[src/rtl/is_pkg_uart_controller.sv]
// Shared UART controller constants used by the TX and RX datapaths.
// Latency: none, constants only.
// Backpressure: none, constants only.
package is_pkg_uart_controller;

    // Width of one UART character.
    localparam int DATA_W = 8;

endpackage

[src/rtl/is_uart_rx_fsm_pkg.sv]
// UART receiver types, oversampling constants and the bit voter.
// Latency: none, constants and a combinational helper only.
// Backpressure: none, constants only.
package is_uart_rx_fsm_pkg;

    localparam int DATA_W = is_pkg_uart_controller::DATA_W;

    typedef enum logic [2:0] {
        IDLE  = 3'd0,
        START = 3'd1,
        DATA  = 3'd2,
        PARB  = 3'd3,
        STOP  = 3'd4
    } rx_state_t;

    // Oversampling ratio and the tick positions inside one bit period.
    localparam int         OVS      = 16;
    localparam int         TICK_W   = $clog2(OVS);
    localparam logic [3:0] TICK_S0  = 4'd7;
    localparam logic [3:0] TICK_S1  = 4'd8;
    localparam logic [3:0] TICK_S2  = 4'd9;
    localparam logic [3:0] TICK_END = 4'd15;

    // 2-of-3 majority, rejects a single noisy sample near mid-bit.
    function automatic logic maj3(input logic a, input logic b, input logic c);
        return (a & b) | (a & c) | (b & c);
    endfunction

endpackage

[src/rtl/is_uart_rx_fsm_if.sv]
// Pad-side serial input and controller-side received-word bundle.
// Latency: none, wiring only.
// Backpressure: none; the consumer must take each word within one frame time.
interface is_uart_rx_fsm_if;
    import is_uart_rx_fsm_pkg::*;

    logic              rx_ce16_i;
    logic              rxd_i;
    logic [DATA_W-1:0] rx_data_r_o;
    logic              rx_vld_r_o;
    logic              rx_par_err_r_o;
    logic              rx_frm_err_r_o;
    logic              rxct_r_o;

    // Drives the line and baud strobe, consumes received words.
    modport master (
        output rx_ce16_i, rxd_i,
        input  rx_data_r_o, rx_vld_r_o, rx_par_err_r_o, rx_frm_err_r_o, rxct_r_o
    );

    // The receiver itself.
    modport slave (
        input  rx_ce16_i, rxd_i,
        output rx_data_r_o, rx_vld_r_o, rx_par_err_r_o, rx_frm_err_r_o, rxct_r_o
    );

endinterface

[src/rtl/is_uart_rx_sampler.sv]
// RXD synchronizer, 16x tick counter and 3-sample majority voter.
// Latency: 2 clk synchronizer; vote is combinational on the tick-9 strobe.
// Backpressure: none; everything advances only on rx_ce16_i.
module is_uart_rx_sampler
    import is_uart_rx_fsm_pkg::*;
(
    input  logic              clk_i,
    input  logic              rstn_i,
    input  logic              rx_ce16_i,
    input  logic              rxd_i,
    input  logic              tick_clr,
    output logic              rxd_s,
    output logic [TICK_W-1:0] tick,
    output logic              bit_smp_vld,
    output logic              bit_smp
);

    logic              rxd_m;
    logic [TICK_W-1:0] tick_cnt;
    logic              smp_a;
    logic              smp_b;

    // Two-flop synchronizer, reset high so reset never looks like a start bit.
    always_ff @(posedge clk_i or negedge rstn_i) begin
        if (!rstn_i) begin
            rxd_m <= 1'b1;
            rxd_s <= 1'b1;
        end else begin
            rxd_m <= rxd_i;
            rxd_s <= rxd_m;
        end
    end

    // tick is the index carried by the current strobe; the start-detect strobe is tick 0.
    assign tick = tick_cnt + TICK_W'(1);

    // Tick counter, restarted by the FSM when it sees a start edge.
    always_ff @(posedge clk_i or negedge rstn_i) begin
        if (!rstn_i) begin
            tick_cnt <= '0;
        end else if (rx_ce16_i) begin
            tick_cnt <= tick_clr ? '0 : tick;
        end
    end

    // Hold the first two mid-bit samples; the third is taken live at tick 9.
    always_ff @(posedge clk_i or negedge rstn_i) begin
        if (!rstn_i) begin
            smp_a <= 1'b1;
            smp_b <= 1'b1;
        end else if (rx_ce16_i) begin
            if (tick == TICK_S0) smp_a <= rxd_s;
            if (tick == TICK_S1) smp_b <= rxd_s;
        end
    end

    assign bit_smp_vld = rx_ce16_i && (tick == TICK_S2);
    assign bit_smp     = maj3(smp_a, smp_b, rxd_s);

endmodule

[src/rtl/is_uart_rx_fsm.sv]
// UART receiver: start, DATA_W bits LSB first, optional parity, 1 or 2 stop bits.
// Latency: rx_vld_r_o on the clk after the strobe carrying tick 9 of the last stop bit.
// Backpressure: none; one-clk valid pulse, word and flags held until the next frame.
module is_uart_rx_fsm
    import is_uart_rx_fsm_pkg::*;
#(
    parameter logic PAR_EN    = 1'b1,
    parameter logic PAR_ODD   = 1'b0,
    parameter int   STOP_BITS = 2
)(
    input  logic              clk_i,
    input  logic              rstn_i,
    is_uart_rx_fsm_if.slave   rx_if
);

    localparam logic [2:0] S_IDLE  = 3'(IDLE);
    localparam logic [2:0] S_START = 3'(START);
    localparam logic [2:0] S_DATA  = 3'(DATA);
    localparam logic [2:0] S_PARB  = 3'(PARB);
    localparam logic [2:0] S_STOP  = 3'(STOP);

    localparam int BIT_CNT_W = (DATA_W > 1) ? $clog2(DATA_W) : 1;

    logic [2:0]           state;
    logic [DATA_W-1:0]    shreg;
    logic [BIT_CNT_W-1:0] bit_cnt;
    logic                 stop_cnt;
    logic                 par_err_q;
    logic                 frm_err_q;
    logic                 brk_wait;

    logic                 rxd_s;
    logic [TICK_W-1:0]    tick;
    logic                 bit_smp_vld;
    logic                 bit_smp;
    logic                 tick_clr;
    logic                 tick_end;
    logic                 last_stop;

    // A start edge is only accepted once the line has been seen high after a break.
    assign tick_clr  = rx_if.rx_ce16_i && (state == S_IDLE) && !rxd_s && !brk_wait;
    assign tick_end  = rx_if.rx_ce16_i && (tick == TICK_END);
    assign last_stop = (stop_cnt == 1'(STOP_BITS - 1));

    is_uart_rx_sampler u_sampler (
        .clk_i       (clk_i),
        .rstn_i      (rstn_i),
        .rx_ce16_i   (rx_if.rx_ce16_i),
        .rxd_i       (rx_if.rxd_i),
        .tick_clr    (tick_clr),
        .rxd_s       (rxd_s),
        .tick        (tick),
        .bit_smp_vld (bit_smp_vld),
        .bit_smp     (bit_smp)
    );

    // Frame sequencer; the word is delivered at mid final stop bit so back-to-back frames resync.
    always_ff @(posedge clk_i or negedge rstn_i) begin
        if (!rstn_i) begin
            state                <= S_IDLE;
            shreg                <= '0;
            bit_cnt              <= '0;
            stop_cnt             <= 1'b0;
            par_err_q            <= 1'b0;
            frm_err_q            <= 1'b0;
            brk_wait             <= 1'b0;
            rx_if.rx_data_r_o    <= '0;
            rx_if.rx_vld_r_o     <= 1'b0;
            rx_if.rx_par_err_r_o <= 1'b0;
            rx_if.rx_frm_err_r_o <= 1'b0;
            rx_if.rxct_r_o       <= 1'b1;
        end else begin
            rx_if.rx_vld_r_o <= 1'b0;
            if (brk_wait && rx_if.rx_ce16_i && rxd_s) begin
                brk_wait <= 1'b0;
            end
            case (state)
                S_IDLE: begin
                    if (tick_clr) begin
                        state          <= S_START;
                        par_err_q      <= 1'b0;
                        frm_err_q      <= 1'b0;
                        rx_if.rxct_r_o <= 1'b0;
                    end
                end
                S_START: begin
                    if (bit_smp_vld && bit_smp) begin
                        state          <= S_IDLE;
                        rx_if.rxct_r_o <= 1'b1;
                    end else if (tick_end) begin
                        state   <= S_DATA;
                        bit_cnt <= '0;
                    end
                end
                S_DATA: begin
                    if (bit_smp_vld) begin
                        shreg <= {bit_smp, shreg[DATA_W-1:1]};
                    end
                    if (tick_end) begin
                        if (bit_cnt == BIT_CNT_W'(DATA_W - 1)) begin
                            state    <= PAR_EN ? S_PARB : S_STOP;
                            stop_cnt <= 1'b0;
                        end else begin
                            bit_cnt <= bit_cnt + BIT_CNT_W'(1);
                        end
                    end
                end
                S_PARB: begin
                    if (bit_smp_vld) begin
                        par_err_q <= bit_smp ^ (^shreg) ^ PAR_ODD;
                    end
                    if (tick_end) begin
                        state    <= S_STOP;
                        stop_cnt <= 1'b0;
                    end
                end
                S_STOP: begin
                    if (bit_smp_vld) begin
                        if (last_stop) begin
                            state                <= S_IDLE;
                            rx_if.rx_data_r_o    <= shreg;
                            rx_if.rx_par_err_r_o <= par_err_q;
                            rx_if.rx_frm_err_r_o <= frm_err_q | ~bit_smp;
                            rx_if.rx_vld_r_o     <= 1'b1;
                            rx_if.rxct_r_o       <= 1'b1;
                            brk_wait             <= ~bit_smp;
                        end else if (!bit_smp) begin
                            frm_err_q <= 1'b1;
                        end
                    end else if (tick_end) begin
                        stop_cnt <= stop_cnt + 1'b1;
                    end
                end
                default: begin
                    state          <= S_IDLE;
                    rx_if.rxct_r_o <= 1'b1;
                end
            endcase
        end
    end

endmodule

[src/flat_wrapper.sv]
// flat-port wrapper written by rule: the top's interface ports become plain ports
module is_uart_rx_fsm_flat import is_uart_rx_fsm_pkg::*;
#(
    parameter logic PAR_EN    = 1'b1,
    parameter logic PAR_ODD   = 1'b0,
    parameter int   STOP_BITS = 2
)
  (clk_i, rstn_i, rx_if_rx_ce16_i, rx_if_rxd_i, rx_if_rx_data_r_o, rx_if_rx_vld_r_o, rx_if_rx_par_err_r_o, rx_if_rx_frm_err_r_o, rx_if_rxct_r_o);
  is_uart_rx_fsm_if rx_if_i ();
  input  logic clk_i;
  input  logic rstn_i;
  input wire logic [$bits(rx_if_i.rx_ce16_i)-1:0] rx_if_rx_ce16_i;
  input wire logic [$bits(rx_if_i.rxd_i)-1:0] rx_if_rxd_i;
  output wire logic [$bits(rx_if_i.rx_data_r_o)-1:0] rx_if_rx_data_r_o;
  output wire logic [$bits(rx_if_i.rx_vld_r_o)-1:0] rx_if_rx_vld_r_o;
  output wire logic [$bits(rx_if_i.rx_par_err_r_o)-1:0] rx_if_rx_par_err_r_o;
  output wire logic [$bits(rx_if_i.rx_frm_err_r_o)-1:0] rx_if_rx_frm_err_r_o;
  output wire logic [$bits(rx_if_i.rxct_r_o)-1:0] rx_if_rxct_r_o;
  assign rx_if_i.rx_ce16_i = rx_if_rx_ce16_i;
  assign rx_if_i.rxd_i = rx_if_rxd_i;
  assign rx_if_rx_data_r_o = rx_if_i.rx_data_r_o;
  assign rx_if_rx_vld_r_o = rx_if_i.rx_vld_r_o;
  assign rx_if_rx_par_err_r_o = rx_if_i.rx_par_err_r_o;
  assign rx_if_rx_frm_err_r_o = rx_if_i.rx_frm_err_r_o;
  assign rx_if_rxct_r_o = rx_if_i.rxct_r_o;
  is_uart_rx_fsm #(.PAR_EN(PAR_EN), .PAR_ODD(PAR_ODD), .STOP_BITS(STOP_BITS)) u_core (.clk_i(clk_i), .rstn_i(rstn_i), .rx_if(rx_if_i));
endmodule
[config.mk]
export PLATFORM = asap7
export DESIGN_NAME = is_uart_rx_fsm_flat
export DESIGN_NICKNAME = d
export VERILOG_FILES = /design/src/rtl/is_pkg_uart_controller.sv /design/src/rtl/is_uart_rx_fsm_pkg.sv /design/src/rtl/is_uart_rx_fsm_if.sv /design/src/rtl/is_uart_rx_sampler.sv /design/src/rtl/is_uart_rx_fsm.sv /design/src/flat_wrapper.sv
export SDC_FILE = /design/constraint.sdc
export NUM_CORES = 1
export LEC_CHECK = 0
export BUFFER_PORTS_ARGS = -buffer_cell BUFx2_ASAP7_75t_R
export CORE_ASPECT_RATIO = 1.1
export CORE_MARGIN = 1.2
export CORE_UTILIZATION = 50
export CORNER = BC
export CTS_CLUSTER_DIAMETER = 10
export CTS_CLUSTER_SIZE = 8
export DETAILED_ROUTE_END_ITERATION = 8
export GPL_TIMING_DRIVEN = 0
export PLACE_DENSITY = 0.7
export SLEW_MARGIN = 30
export SYNTH_ARGS = -nofsm -noshare
export SYNTH_HDL_FRONTEND = slang
export SYNTH_SLANG_ARGS = --single-unit
[constraint.sdc]
# times in ps, capacitances in fF
create_clock -name clk_i -period 452 [get_ports clk_i]
set_input_delay 135.6 -clock clk_i [delete_from_list [all_inputs] [get_ports clk_i]]
set_output_delay 135.6 -clock clk_i [all_outputs]
set_load 3 [all_outputs]
==> impl_metrics.toml <==
[sta]
fin_setup_tns_ps = 0
max_slew_margin_pct = 60.1
skew_ps = 4.32
worst_slew_pin_slew_ps = 128
hold_violations = 0
fin_crit_sh_pct = 57.6
slew_violations = 0
setup_violations = 0
post-route-min-period_ps = 260
holdWs_ps = 31.9
max_clock_freq_ghz = 3.84
rsz0062_at_grt = "false"

[floorplanning]
dieWidth_um = 9.65
num_rows = 28
num_io_pins = 16
start_util_pct = 53.3
fp.dieArea_um2 = 100
die_h_um = 10.4
core_um2 = 54.3

[yosys]
synth_top_area_share_pct = 49.8
ys_seq_area_share_pct = 49.8
yosysWarnings = 1
synth_top_cell_by_area = "DFFASRHQNx1"
synth_area_um2 = 28.9
synth_area_leaders = "DFFASRHQNx1 (50%), OA21x2 (6.0%), NAND2x1 (5.7%), XNOR2x2 (5.0%), AND3x1 (4.8%)"
syn_inst = 196
async_flop_share_pct = 100
ys_ff_latch = 38
ys_types = 33
synth_flop_cell = "DFFASRHQNx1"
synth_area_per_cell_um2 = 0.148

[route]
routed_wl_um = 463
drt_iter0_drc = 40
wl_per_cell_um = 1.48
drc = 0
dr_total_vias = 1916
antenna_left = 0
via_per_inst = 6.14
first_pass_iters = 2

[cells_and_area]
area_delta_synth_final_pct = 17.4
fin_nets = 259
drive_gt1_share_pct = 27.7
antenna_cells = 0

[grt]
grt.total_usage_pct = 6.31
grt_pass1_vias = 1795
grt-ovfl-total = 0
grt_pass1_wl_um = 813
grt_max_degree = 39

[worst_setup_path]
critPathKind = "in -> reg"
crit_fanout = 7
r2r_slack_ps = 243
r2r-end = "u_core.rx_if.rx_frm_err_r_o$_DFFE_PN0P_"
endpoint = "u_core.state[2]$_DFFE_PN0P_"
worst_setup_path_start_kind = "primary input"
critPathArrivalTime_ps = 285
critPathRequiredTime_ps = 477
r2r_start = "u_core.u_sampler.tick_cnt[3]$_DFFE_PN0P_"
r2r_cells = 6
worstSetupStartpoint = "rx_if_rx_ce16_i"
worstSetupEndpointType = "register"

[clock_network]
cts_root_buf = "BUFx2"
post_cts_resized = 0
cts_setup_buffers = 0
cts_buffers = 5
cts-htree-levels = 2
clock_latency_ps = 39
cts_tree = "built"
cts.sinks = 38
cts_hold_buf = 0
cts.path.max_buffers = 2
cts.clk_slew.worst_paths_ps = 26

[power]
ir_worst_vdd_uv = 2000
internal_power_w = 0.000196
pwr-share-clk_pct = 22.6
power_switching_w = 0.000120
power_frac_comb_pct = 33.6
p_per_area_nw_per_um2 = 9310
p_sw_share_pct = 37.9
leakagePower_nw = 17.6
p_seq_share_pct = 43.8

[outcome]
status = "completed"

[place]
hpwlAfterDp_um = 336
place.gp.congestion = 0.515
port_buffers = 15

[hold_path]
min_path_type = "reg -> reg"

[job]
cap_violations = 0
## metrics by stage
stage	total power, W	area, µm²	worst slack, ps	utilization, %	instances
after global routing	0.000328	34.0	191	62.5	312
after CTS	0.000316	34.0	195	62.5	312
final	0.000316	34.0	192	62.5	312
after detailed placement	0.000247	33.3	152	61.3	304
after floorplan	0.000231	30.5	186	-	233
after global placement	0.000246	33.3	154	61.3	304
## cells in the mapped netlist (2+ instances only)
cell type / instances
DFFASRHQNx1: 38
XNOR2x2: 9
NAND2x1: 19
BUFx3: 2
OAI21x1: 5
AND2x2: 4
BUFx2: 4
INVx1: 27
AOI21x1: 8
NOR2x1: 4
OR5x1: 2
AND3x1: 16
OR3x1: 8
OA21x2: 17
AND5x1: 2
OA211x2: 3
AO21x1: 12
## power groups by stage
stage                     Sequential (W)  Combinational (W)  Clock [W]
after CTS                       0.000138           0.000106  0.0000723
after global placement          0.000141           0.000105          0
after detailed placement        0.000141           0.000106          0
final                           0.000138           0.000106  0.0000715
after global routing            0.000140           0.000112  0.0000757
after floorplan                 0.000139          0.0000922          0
## worst max-delay path: stages
cell and delay [ps]:
BUFx2 19, INVx4 9, OR5x1 35, BUFx2 22, AOI21x1 20, OA211x2 27, AO21x1 14
## worst min path at each step
| stage | cells past startpoint | endpoint | from |
|---|---|---|---|
| after floorplan | 1 | u_core.u_sampler.rxd_s$_DFF_PN1_ | u_core.u_sampler.rxd_m$_DFF_PN1_ |
| after global placement | 1 | u_core.u_sampler.rxd_s$_DFF_PN1_ | u_core.u_sampler.rxd_m$_DFF_PN1_ |
| after detailed placement | 1 | u_core.u_sampler.rxd_s$_DFF_PN1_ | u_core.u_sampler.rxd_m$_DFF_PN1_ |
| after CTS | 1 | u_core.u_sampler.rxd_s$_DFF_PN1_ | u_core.u_sampler.rxd_m$_DFF_PN1_ |
| after global routing | 1 | u_core.u_sampler.rxd_s$_DFF_PN1_ | u_core.u_sampler.rxd_m$_DFF_PN1_ |
| final | 1 | u_core.u_sampler.rxd_s$_DFF_PN1_ | u_core.u_sampler.rxd_m$_DFF_PN1_ |
## routing by layer
metal  track usage, %  vias up  share of wire, %  routed length (µm)
M3               13.3       78                52                 242
M4               2.18       11               7.1                  33
M6                  0        0                 0                   0
M2               13.3     1088                38                 175
M1                  -      739                 -                   -
M7                  0        -                 0                   0
M5               1.90        0               2.6                  12
## registers in the layout, summed over array words and instances (netlist names), 3 cells and up
signal	flops
u_core.rx_if.rx_data_r_o	8
u_core.state	3
u_core.shreg	8
u_core.bit_cnt	3
u_core.u_sampler.tick_cnt	4
## logic make-up after synthesis
logic type | count (synthesis) | synth area share (%)
compound gates | 52 | 19.3
buf+inv | 35 | 6.20
flops | 38 | 49.8
simple gates | 60 | 19.1
fa+ha+maj | 1 | 0.454
other cells | 1 | 0.151
xor+xnor | 9 | 4.99
## placed cells by master, fill, tap and decap left out, drive strengths merged, types with 2 or more instances in the layout
cell,Yosys,layout
OA21,17,17
AND4,2,2
OR3,9,9
XNOR2,9,9
OR5,2,2
AND5,2,2
OA211,3,3
AND3,16,16
AND2,4,4
AOI21,8,8
DFFASRHQN,38,38
NOR2,4,4
OAI21,5,5
INV,29,31
TIEHI,1,38
NAND2,20,20
BUF,6,27
AO21,13,13
## area by class of cell
type                    instances  area (µm²)
inverters                      29        1.33
plain buffers                   6       0.467
flip-flops and latches         38        14.4
clock buffers                   6       0.539
repair buffers                 15        1.09
fillers                       314        20.3
multi-input cells             122        12.7
clock inverters                 2       0.146
tie cells                      38        1.66
well taps                      56        1.63
Note: power is estimated with default switching activity, not from simulation.
